**src/rtl/byte_store_arbiter.sv**
```systemverilog
// byte_store_arbiter
//   Two-requester round-robin arbiter in front of a 4x8 latch store.
//   Each accepted access walks SETUP -> (STROBE x STROBE_CYCLES -> HOLD | READ)
//   -> DONE, so slot select and data are settled before the latch enable
//   rises and stay settled until after it falls.
// Ports
//   clk, rst                 : clock, synchronous active-high reset
//   a_/b_req,we,addr,wdata   : requester A/B access request
//   a_/b_gnt                 : one-cycle accept pulse
//   a_/b_done                : one-cycle completion pulse
//   rdata                    : last read result, held between reads
//   mem_sel, mem_din, mem_en : slot select, data, latch-enable to the store
//   mem_dout                 : muxed store output
module byte_store_arbiter #(
  parameter int STROBE_CYCLES = 1
) (
  input  logic       clk,
  input  logic       rst,
  input  logic       a_req,
  input  logic       b_req,
  input  logic       a_we,
  input  logic       b_we,
  input  logic [1:0] a_addr,
  input  logic [1:0] b_addr,
  input  logic [7:0] a_wdata,
  input  logic [7:0] b_wdata,
  output logic       a_gnt,
  output logic       b_gnt,
  output logic       a_done,
  output logic       b_done,
  output logic [7:0] rdata,
  output logic [1:0] mem_sel,
  output logic [7:0] mem_din,
  output logic       mem_en,
  input  logic [7:0] mem_dout
);

  localparam logic [3:0] LAST_CNT = 4'(STROBE_CYCLES - 1);

  typedef enum logic [2:0] {IDLE, SETUP, STROBE, HOLD, READ, DONE} state_t;

  state_t     r_state;
  logic       r_we;
  logic       r_win_b;   // current owner: 1 = B
  logic       r_last_b;  // previous winner: 1 = B
  logic [3:0] r_cnt;
  logic [1:0] r_sel;
  logic [7:0] r_din;
  logic       r_en;
  logic [7:0] r_rdata;
  logic       r_a_gnt, r_b_gnt, r_a_done, r_b_done;

  // B wins when alone, or when both ask and A was served last.
  logic w_pick_b;
  assign w_pick_b = b_req & (~a_req | ~r_last_b);

  always_ff @(posedge clk) begin
    if (rst) begin
      r_state  <= IDLE;
      r_we     <= 1'b0;
      r_win_b  <= 1'b0;
      r_last_b <= 1'b1;
      r_cnt    <= 4'd0;
      r_sel    <= 2'd0;
      r_din    <= 8'd0;
      r_en     <= 1'b0;
      r_rdata  <= 8'd0;
      r_a_gnt  <= 1'b0;
      r_b_gnt  <= 1'b0;
      r_a_done <= 1'b0;
      r_b_done <= 1'b0;
    end else begin
      r_a_gnt  <= 1'b0;
      r_b_gnt  <= 1'b0;
      r_a_done <= 1'b0;
      r_b_done <= 1'b0;
      case (r_state)
        IDLE: begin
          if (a_req | b_req) begin
            r_win_b <= w_pick_b;
            r_we    <= w_pick_b ? b_we    : a_we;
            // sel/din only ever move here, never while the latch is open
            r_sel   <= w_pick_b ? b_addr  : a_addr;
            r_din   <= w_pick_b ? b_wdata : a_wdata;
            r_a_gnt <= ~w_pick_b;
            r_b_gnt <= w_pick_b;
            r_state <= SETUP;
          end
        end
        SETUP: begin
          if (r_we) begin
            r_en    <= 1'b1;
            r_cnt   <= 4'd0;
            r_state <= STROBE;
          end else begin
            r_state <= READ;
          end
        end
        STROBE: begin
          if (r_cnt == LAST_CNT) begin
            r_en    <= 1'b0;
            r_state <= HOLD;
          end else begin
            r_cnt <= r_cnt + 4'd1;
          end
        end
        HOLD: r_state <= DONE;
        READ: begin
          r_rdata <= mem_dout;
          r_state <= DONE;
        end
        DONE: begin
          r_a_done <= ~r_win_b;
          r_b_done <= r_win_b;
          r_last_b <= r_win_b;
          r_state  <= IDLE;
        end
        default: r_state <= IDLE;
      endcase
    end
  end

  assign a_gnt   = r_a_gnt;
  assign b_gnt   = r_b_gnt;
  assign a_done  = r_a_done;
  assign b_done  = r_b_done;
  assign rdata   = r_rdata;
  assign mem_sel = r_sel;
  assign mem_din = r_din;
  assign mem_en  = r_en;

endmodule

```
**config.mk**
```make
export PLATFORM = asap7
export DESIGN_NAME = byte_store_arbiter
export DESIGN_NICKNAME = d
export VERILOG_FILES = /design/src/rtl/byte_store_arbiter.sv
export SDC_FILE = /design/constraint.sdc
export NUM_CORES = 1
export LEC_CHECK = 0
export BUFFER_PORTS_ARGS = -buffer_cell BUFx2_ASAP7_75t_R
export CORE_UTILIZATION = 49
export CORNER = TC
export DETAILED_ROUTE_END_ITERATION = 8
export PLACE_DENSITY = 0.88
export SLEW_MARGIN = 20
export SYNTH_ARGS = -nofsm -noshare
export SYNTH_HDL_FRONTEND = slang
export SYNTH_SLANG_ARGS = --single-unit
```
**constraint.sdc**
```tcl
# times in ps, capacitances in fF
create_clock -name clk -period 323 [get_ports clk]
set_clock_uncertainty 10 [all_clocks]
set_input_delay 32.3 -clock clk [delete_from_list [all_inputs] [get_ports clk]]
set_output_delay 32.3 -clock clk [all_outputs]
set_load 1 [all_outputs]
```
* Yosys cells after proc, flatten, opt, wreduce, memory -nomap -nowiden
Cells that the tools add are included.
** Storage, ports and cells
- Bits in registers :: 33
- Bits in latches :: 0
- Memory bits (writable) :: 0
- ROM bits :: 0
- Output and inout bits :: 23
- Memories kept :: 0
** Cells by class
- $add $sub $neg :: 1
- Multiply operators :: 0
- Div/mod/pow operators :: 0
- $lt $le $gt $ge :: 0
- Equality and inequality tests :: 9
- Shift operators :: 0
- Mux-type cells :: 13
- Bitwise operators :: 10
- Reductions and logical operators :: 10
** Operators with widths (count)
- one-hot mux 3 bit (4 select lines) :: 1
- two-way mux 3 bit :: 3
- two-way mux 4 bit :: 2
- two-way mux 8 bit :: 1
- inequality test 2 bit, second input constant :: 4
- one-hot mux 4 bit (2 select lines) :: 1
- NOT 1 bit :: 7
- equality test 3 x 2 -> 1 bit, second input constant :: 2
- equality test 3 bit, second input constant :: 2
- AND reduction 3 bit :: 2
- adder 4 x 1 -> 4 bit, second input constant :: 1
- zero test 4 bit :: 1
- AND reduction 2 bit :: 2
- OR reduction 2 bit :: 2
- equality test 3 x 1 -> 1 bit, second input constant :: 1
- zero test 3 bit :: 1
- two-way mux 1 bit :: 3
- OR reduction 3 bit :: 1
- two-way mux 2 bit :: 1
- bitwise OR 1 bit :: 2
- one-hot mux 1 bit (2 select lines) :: 1
- nonzero test 2 bit :: 1
- AND 1 bit :: 1

* Logic depth before layout (Yosys ltp)
Gate-level depths: netlist (run 1).
- Depth after elaboration :: 4
- Gate-level depth with buffers :: 6
- Gate-level depth less buffers :: 4

* Least setup slack after synthesis (run 1)
OpenSTA, ideal clock, no wires.
- Kind :: flip-flop to flip-flop
- From :: register r_state[1]
- To :: register r_rdata[5] (netlist: rdata[5])
- Setup time :: 20.1 ps
- Data arrival time :: 202.2 ps
- Data required time :: 292.9 ps
- Slack :: 90.6 ps
- Stages on the path, launching flop included :: 7
- Path buffers :: 2
- Period minus slack after synthesis :: 232.4 ps
- Cell sequence :: DFFHQNx1 > INVx2 > OR3x1 > BUFx6f > BUFx6f > NAND2x1 > OA211x2
** On the way
- Word-level cells in the longest chain between the ends :: 1
** Ends and longest elaborated chain
- start: declaration :: RTL line 42 : state_t r_state;
- start signal: assignment :: RTL line 59 : r_state <= IDLE;
- start signal: assignment :: RTL line 87 : r_state <= SETUP;
- start signal: assignment :: RTL line 94 : r_state <= STROBE;
- equality test 3 bit :: RTL line 77 : case (r_state)
- end signal: assignment :: RTL line 109 : r_rdata <= mem_dout;
- end: declaration :: RTL line 50 : logic [7:0] r_rdata;
No other way between the ends.
A chain may end at the register's enable or synchronous reset.

* Worst setup path in the final report (run 1)
- From :: register r_state[0]
- To :: register r_rdata[7] (netlist: rdata[7])
Same word-level chain as after synthesis.

==> run_results.csv, run 1 <==
group,metric,value,unit
outcome,status,"finished, final reports clean",
synth,syn_area,23.36,µm²
route,wl_per_cell,1.607,µm
timing,rsz0062_at_grt,"no",
finish,multi_input_area,10.86,µm²
synth,synth_ff_type,"DFFHQNx1",
route,num_vias,1898,
synth,synthMostInstantiatedCell,"OA211x2",
clock_tree,cts_tree,"built",
finish,post-route-util,64.16,%
setup_path,crit_required,354,ps
floorplanning,start_util,50.46,%
synth,ys_ff_latch,33,
floorplanning,io_pins,57,
placement,numPortBuffers,56,
synth,yosys_warnings,1,
setup_path,r2r_setup_slack,64,ps
synth,avgSynthCellArea,0.1242,µm²
route,wirelength_m2,170,µm
synth,ys_types,26,
setup_path,start_kind,"flip-flop",
hold_path,whs_path_depth,3,
clock_tree,clkTransAtPathRegs,33,ps
floorplanning,fp.dieW,8.904,µm
clock_tree,cts_root_buf,"BUFx2",
finish,fin_nets,283,
run,maxCapViolCount,0,
timing,hold_viol_final,0,
route,firstDrtPassIters,3,
timing,fmax,3.865,GHz
synth,synth_cells,188,
floorplanning,placementRows,25,
power_and_ir_drop,power.leakage,26.75,nW
global_routing,grt_max_degree,17,
placement,place_area,27.83,µm²
power_and_ir_drop,vdd_drop_max,3.362,mV
floorplanning,core_area,46.29,µm²
floorplanning,dieArea,79.28,µm²
timing,fin_crit_sh,80.10,%
synth,synth_common_cells,"OA211x2 (35), DFFHQNx1 (33), INVx1 (33)",
route,via_per_inst,6.327,
clock_tree,ctsHoldBuffers,9,
route,antenna_left,0,
route,wl_m3,223,µm
setup_path,crit_type,"reg2reg",
finish,fill_cells,249,
setup_path,worstPathArrival,289,ps
placement,place.gp.congestion,0.4914,
setup_path,r2r-start,"r_state[0]",
clock_tree,cts_buffers,5,
route,drt_iter0_markers,47,
timing,slew_violations,0,
global_routing,grt_usage,7.740,%
placement,dp_hpwl,358.5,µm
timing,maxSlewHeadroom,61.34,%
synth,yosysTopAreaCellShare,41.20,%
hold_path,hp-start,"rst",
synth,synth_area_leaders,"DFFHQNx1 (41%), OA211x2 (17%), AO21x1 (8.6%), INVx1 (6.2%), NAND2x1 (3.7%)",
timing,fin_tns_setup,0,ps
clock_tree,cts_resized,0,
synth,ys_seq_area_share,41.20,%
synth,synthArstFlopShare,0,%
setup_path,rr_endpoint,"rdata[7]",
clock_tree,cts_max_level,2,
finish,syn_to_final_growth,27.15,%
hold_path,whs_endpoint,"r_win_b",
setup_path,cp_max_fo,16,
timing,setup_viol,0,
setup_path,end_kind,"flip-flop",
finish,antenna_cells,0,
clock_tree,clockBufferDepth,2,
route,drc,0,
global_routing,grt_pass1_wl,776,µm
global_routing,grt_pass1_vias,1787,
setup_path,worstRegToRegCells,4,
finish,ff_latch_area,9.623,µm²
finish,fin_area,29.70,µm²
route,routed-wl-m4,49,µm
clock_tree,clkSinkCount,33,
finish,layout-drive-gt1-share,50.00,%
synth,synth_top_area_cell,"DFFHQNx1",
route,totalWireLength,482,µm
clock_tree,insertion_delay,52,ps
floorplanning,fp.dieH,8.904,µm
global_routing,gr-total-overflow,0,
timing,worst_slew_pin_slew,123.7,ps
hold_path,hold_class,"in2reg",
power_and_ir_drop,p_per_area,12020,mW/mm²
synth,synth_nets,222,
clock_tree,cts_setup_buffers,0,
timing,period_needed,258.7,ps
==> cell usage in the layout (no fill, tap or decap) <==
cell / netlist / final
AND2x2: 2 / 2
AND3x1: 6 / 6
AND4x1: 2 / 2
AND4x2: 2 / 2
AND5x1: 1 / 1
AO21x1: 23 / 23
AO21x2: 1 / 1
AO221x2: 1 / 1
AO32x1: 2 / 2
AOI211x1: 1 / 1
AOI22x1: 1 / 1
BUFx10: 0 / 2
BUFx2: 9 / 70
BUFx24: 0 / 1
BUFx3: 0 / 2
DFFHQNx1: 33 / 33
INVx1: 33 / 33
INVx2: 2 / 2
INVx3: 1 / 1
NAND2x1: 10 / 10
NOR2x1: 4 / 4
OA211x2: 35 / 35
OA21x2: 2 / 2
OAI21x1: 2 / 2
OR2x2: 2 / 2
OR3x1: 6 / 6
OR4x1: 1 / 1
OR4x2: 2 / 2
==> layout make-up <==
class	count	area share, %
inverter	36	5.498
sequential	33	32.40
tap	50	4.909
clock buffer	8	4.075
timing repair buffer	67	16.54
multi-input combinational	106	36.57
==> state kept, by name, indices dropped and copies added (netlist names) <==
| signal | count |
|---|---|
| b_gnt | 1 |
| r_state | 3 |
| mem_sel | 2 |
| r_win_b | 1 |
| a_done | 1 |
| mem_din | 8 |
| mem_en | 1 |
| a_gnt | 1 |
| rdata | 8 |
| r_last_b | 1 |
| r_cnt | 4 |
| b_done | 1 |
| r_we | 1 |
==> how the worst max path moves through the flow <==
stage,start,to,slack (ps),depth (start not counted)
6_report,r_state[0],rdata[7],64,4
5_1_grt,r_state[1],rdata[7],55,4
4_1_cts,r_state[1],rdata[7],65,4
3_5_place_dp,r_state[1],rdata[0],66,4
3_3_place_gp,r_state[1],rdata[3],71,4
2_1_floorplan,r_state[1],rdata[5],91,6
==> critical path: stages (launching register included) <==
cell and delay, ps:
DFFHQNx1 84, INVx3 22, OR3x1 76, NAND2x1 24, OA211x2 30
==> kinds of logic after synthesis <==
logic type	after synthesis	synth area share, %
AOI/OAI and AO/OA	68	31.46
and+or+nand+nor	38	15.04
buffers and inverters	49	12.30
DFF	33	41.20
==> per-stage QoR <==
stage	cells	worst slack [ps]	hold WS [ps]	total power [mW]
2_1_floorplan	188	90.64	36.31	0.2247
6_report	300	64.27	7.155	0.3570
5_1_grt	300	55.34	5.923	0.3670
3_3_place_gp	283	70.58	52.42	0.2436
4_1_cts	300	65.16	7.131	0.3578
3_5_place_dp	283	65.52	54.19	0.2452
==> per-layer routing <==
metal / vias to the layer above / GRT usage, % / part of all wire [%]
M1: 776 / - / -
M2: 962 / 15.82 / 35
M3: 122 / 14.41 / 46
M4: 38 / 3.463 / 10
M5: 0 / 4.451 / 8.1
M6: 0 / 0 / 0
M7: - / 0 / 0
==> where the power goes <==
group	leakage, nW	internal, mW	switching (mW)
registers	7.37	0.143	0.0101
clock network	1.67	0.0722	0.0434
logic	17.7	0.0489	0.0394
No activity file was read; power rests on OpenSTA's default activity.
==> inputs of run 2 (changes only) <==
==> constraint.sdc (replaced) <==
# times in ps, capacitances in fF
create_clock -name clk -period 250 [get_ports clk]
set_clock_uncertainty 10 [all_clocks]
set_input_delay 25 -clock clk [delete_from_list [all_inputs] [get_ports clk]]
set_output_delay 25 -clock clk [all_outputs]
set_load 1 [all_outputs]
==> run_results.csv, run 2 (synthesis results as in run 1) <==
group,metric,value,unit
outcome,status,"finished, final reports clean",
power_and_ir_drop,fin_total_pwr,429.1,µW
finish,post-route-util,65.20,%
setup_path,worstPathArrival,259,ps
power_and_ir_drop,vdd_drop_max,3.394,mV
timing,fmax,4.341,GHz
timing,maxSlewHeadroom,66.99,%
timing,setup_viol,0,
setup_path,cp_slowest_stage_delay,79,ps
clock_tree,insertion_delay,51,ps
power_and_ir_drop,netSwitchingFraction,27.41,%
setup_path,crit_required,279,ps
power_and_ir_drop,p_seq_share,45.5,%
timing,holdWs,1.922,ps
power_and_ir_drop,switchingPower,117.6,µW
finish,fin_area,30.18,µm²
clock_tree,cts_buffers,5,
finish,layout-drive-gt1-share,51.74,%
global_routing,grt_pass1_vias,1954,
timing,rsz0062_at_grt,"no",
placement,numPortBuffers,56,
route,antenna_left,0,
run,maxCapViolCount,0,
global_routing,grt_max_degree,26,
route,wl_per_cell,1.592,µm
setup_path,end_kind,"flip-flop",
placement,place_area,28.68,µm²
power_and_ir_drop,p_per_area,14220,mW/mm²
clock_tree,clkSinkCount,33,
finish,syn_to_final_growth,29.21,%
clock_tree,cts_max_level,2,
route,num_vias,1953,
clock_tree,cts_root_buf,"BUFx2",
finish,antenna_cells,0,
route,totalWireLength,492,µm
floorplanning,dieArea,79.28,µm²
floorplanning,io_pins,57,
placement,dp_cells,292,
power_and_ir_drop,p_clk_share,25.5,%
setup_path,crit_family,"flip-flops",
floorplanning,fp.dieH,8.904,µm
route,firstDrtPassIters,2,
power_and_ir_drop,p_int,311.5,µW
global_routing,grt_usage,7.870,%
finish,fill_cells,250,
setup_path,cp_max_fo,16,
placement,pre_cts_slack,20.27,ps
floorplanning,core_area,46.29,µm²
hold_path,hold_class,"in2reg",
floorplanning,placementRows,25,
timing,period_needed,230.4,ps
global_routing,grt_pass1_wl,806,µm
clock_tree,cts_tree,"built",
clock_tree,cts_resized,0,
timing,fin_crit_sh,92.14,%
clock_tree,clockBufferDepth,2,
route,via_per_inst,6.320,
finish,ff_latch_area,9.623,µm²
route,drt_iter0_markers,75,
timing,worst_slew_pin_slew,105.6,ps
power_and_ir_drop,power.leakage,27.65,nW
route,drc,0,
clock_tree,clkTransAtPathRegs,31,ps
power_and_ir_drop,p_comb_share,29.0,%
floorplanning,fp.dieW,8.904,µm
finish,mostFrequentLayoutCells,"BUFx2 (71), OA211x2 (35), INVx1 (33), DFFHQNx1 (33), AO21x1 (23)",
setup_path,start_kind,"flip-flop",
floorplanning,start_util,50.46,%
finish,final_common_cell,"BUFx2",
placement,dp_hpwl,354.8,µm
finish,fin_cells,309,
placement,place.gp.congestion,0.4899,
timing,slew_violations,0,
setup_path,crit_chain,"INVx2 -> OR3x1 -> BUFx6f -> NAND2x1 -> OA211x2",
timing,hold_viol_final,0,
timing,worst_slack,19.65,ps
global_routing,gr-total-overflow,0,
finish,multi_input_area,10.86,µm²
setup_path,crit_type,"reg2reg",
setup_path,crit_slowest_cell,"DFFHQNx1",
finish,fin_nets,292,
timing,fin_tns_setup,0,ps
setup_path,cp.buffers_inverters,2,
-- run 2: power groups by stage --
| stage | registers, mW | logic, mW | clock network, mW |
|---|---|---|---|
| floorplan | 0.201 | 0.0893 | 0 |
| global placement | 0.202 | 0.120 | 0 |
| detailed placement | 0.202 | 0.122 | 0 |
| CTS | 0.195 | 0.125 | 0.110 |
| global route | 0.196 | 0.131 | 0.115 |
| finish | 0.195 | 0.125 | 0.110 |
-- run 2: what timing repair did --
item | in CTS | in global routing
setup buffers | 0 | 0
hold buffers | 9 | 0
hold endpoints to repair | 10 | 0
-- run 2: worst reg2reg max path, delay by kind of cell, from the launching register on --
kind	cells	stage delay (ps)
AOI/OAI and AO/OA	1	27
DFF	1	79
and+or+nand+nor	2	53
buffers and inverters	2	50
-- run 2: metal layers --
metal | global-route usage (%) | up-vias | routed length [µm]
M7 | 0 | - | 0
M6 | 0 | 0 | 0
M5 | 3.736 | 0 | 37
M4 | 2.991 | 39 | 53
M3 | 15.43 | 137 | 227
M2 | 16.29 | 983 | 173
M1 | - | 794 | -
-- run 2: area by class of cell --
class | count | area share (%)
clock buffers | 8 | 2.802
inverters | 36 | 5.411
multi-input cells | 106 | 35.99
flip-flops and latches | 33 | 31.88
well taps | 50 | 4.831
repair buffers | 76 | 19.08
-- run 2: path summary, 6_finish.rpt --
check / startpoint / end / slack [ps] / cells after the start
max reg2reg: r_state[1] / rdata[7] / 20 / 5
min reg2reg: r_win_b / a_done / 55 / 1
min: rst / r_win_b / 2 / 3
max: r_state[1] / rdata[7] / 20 / 5
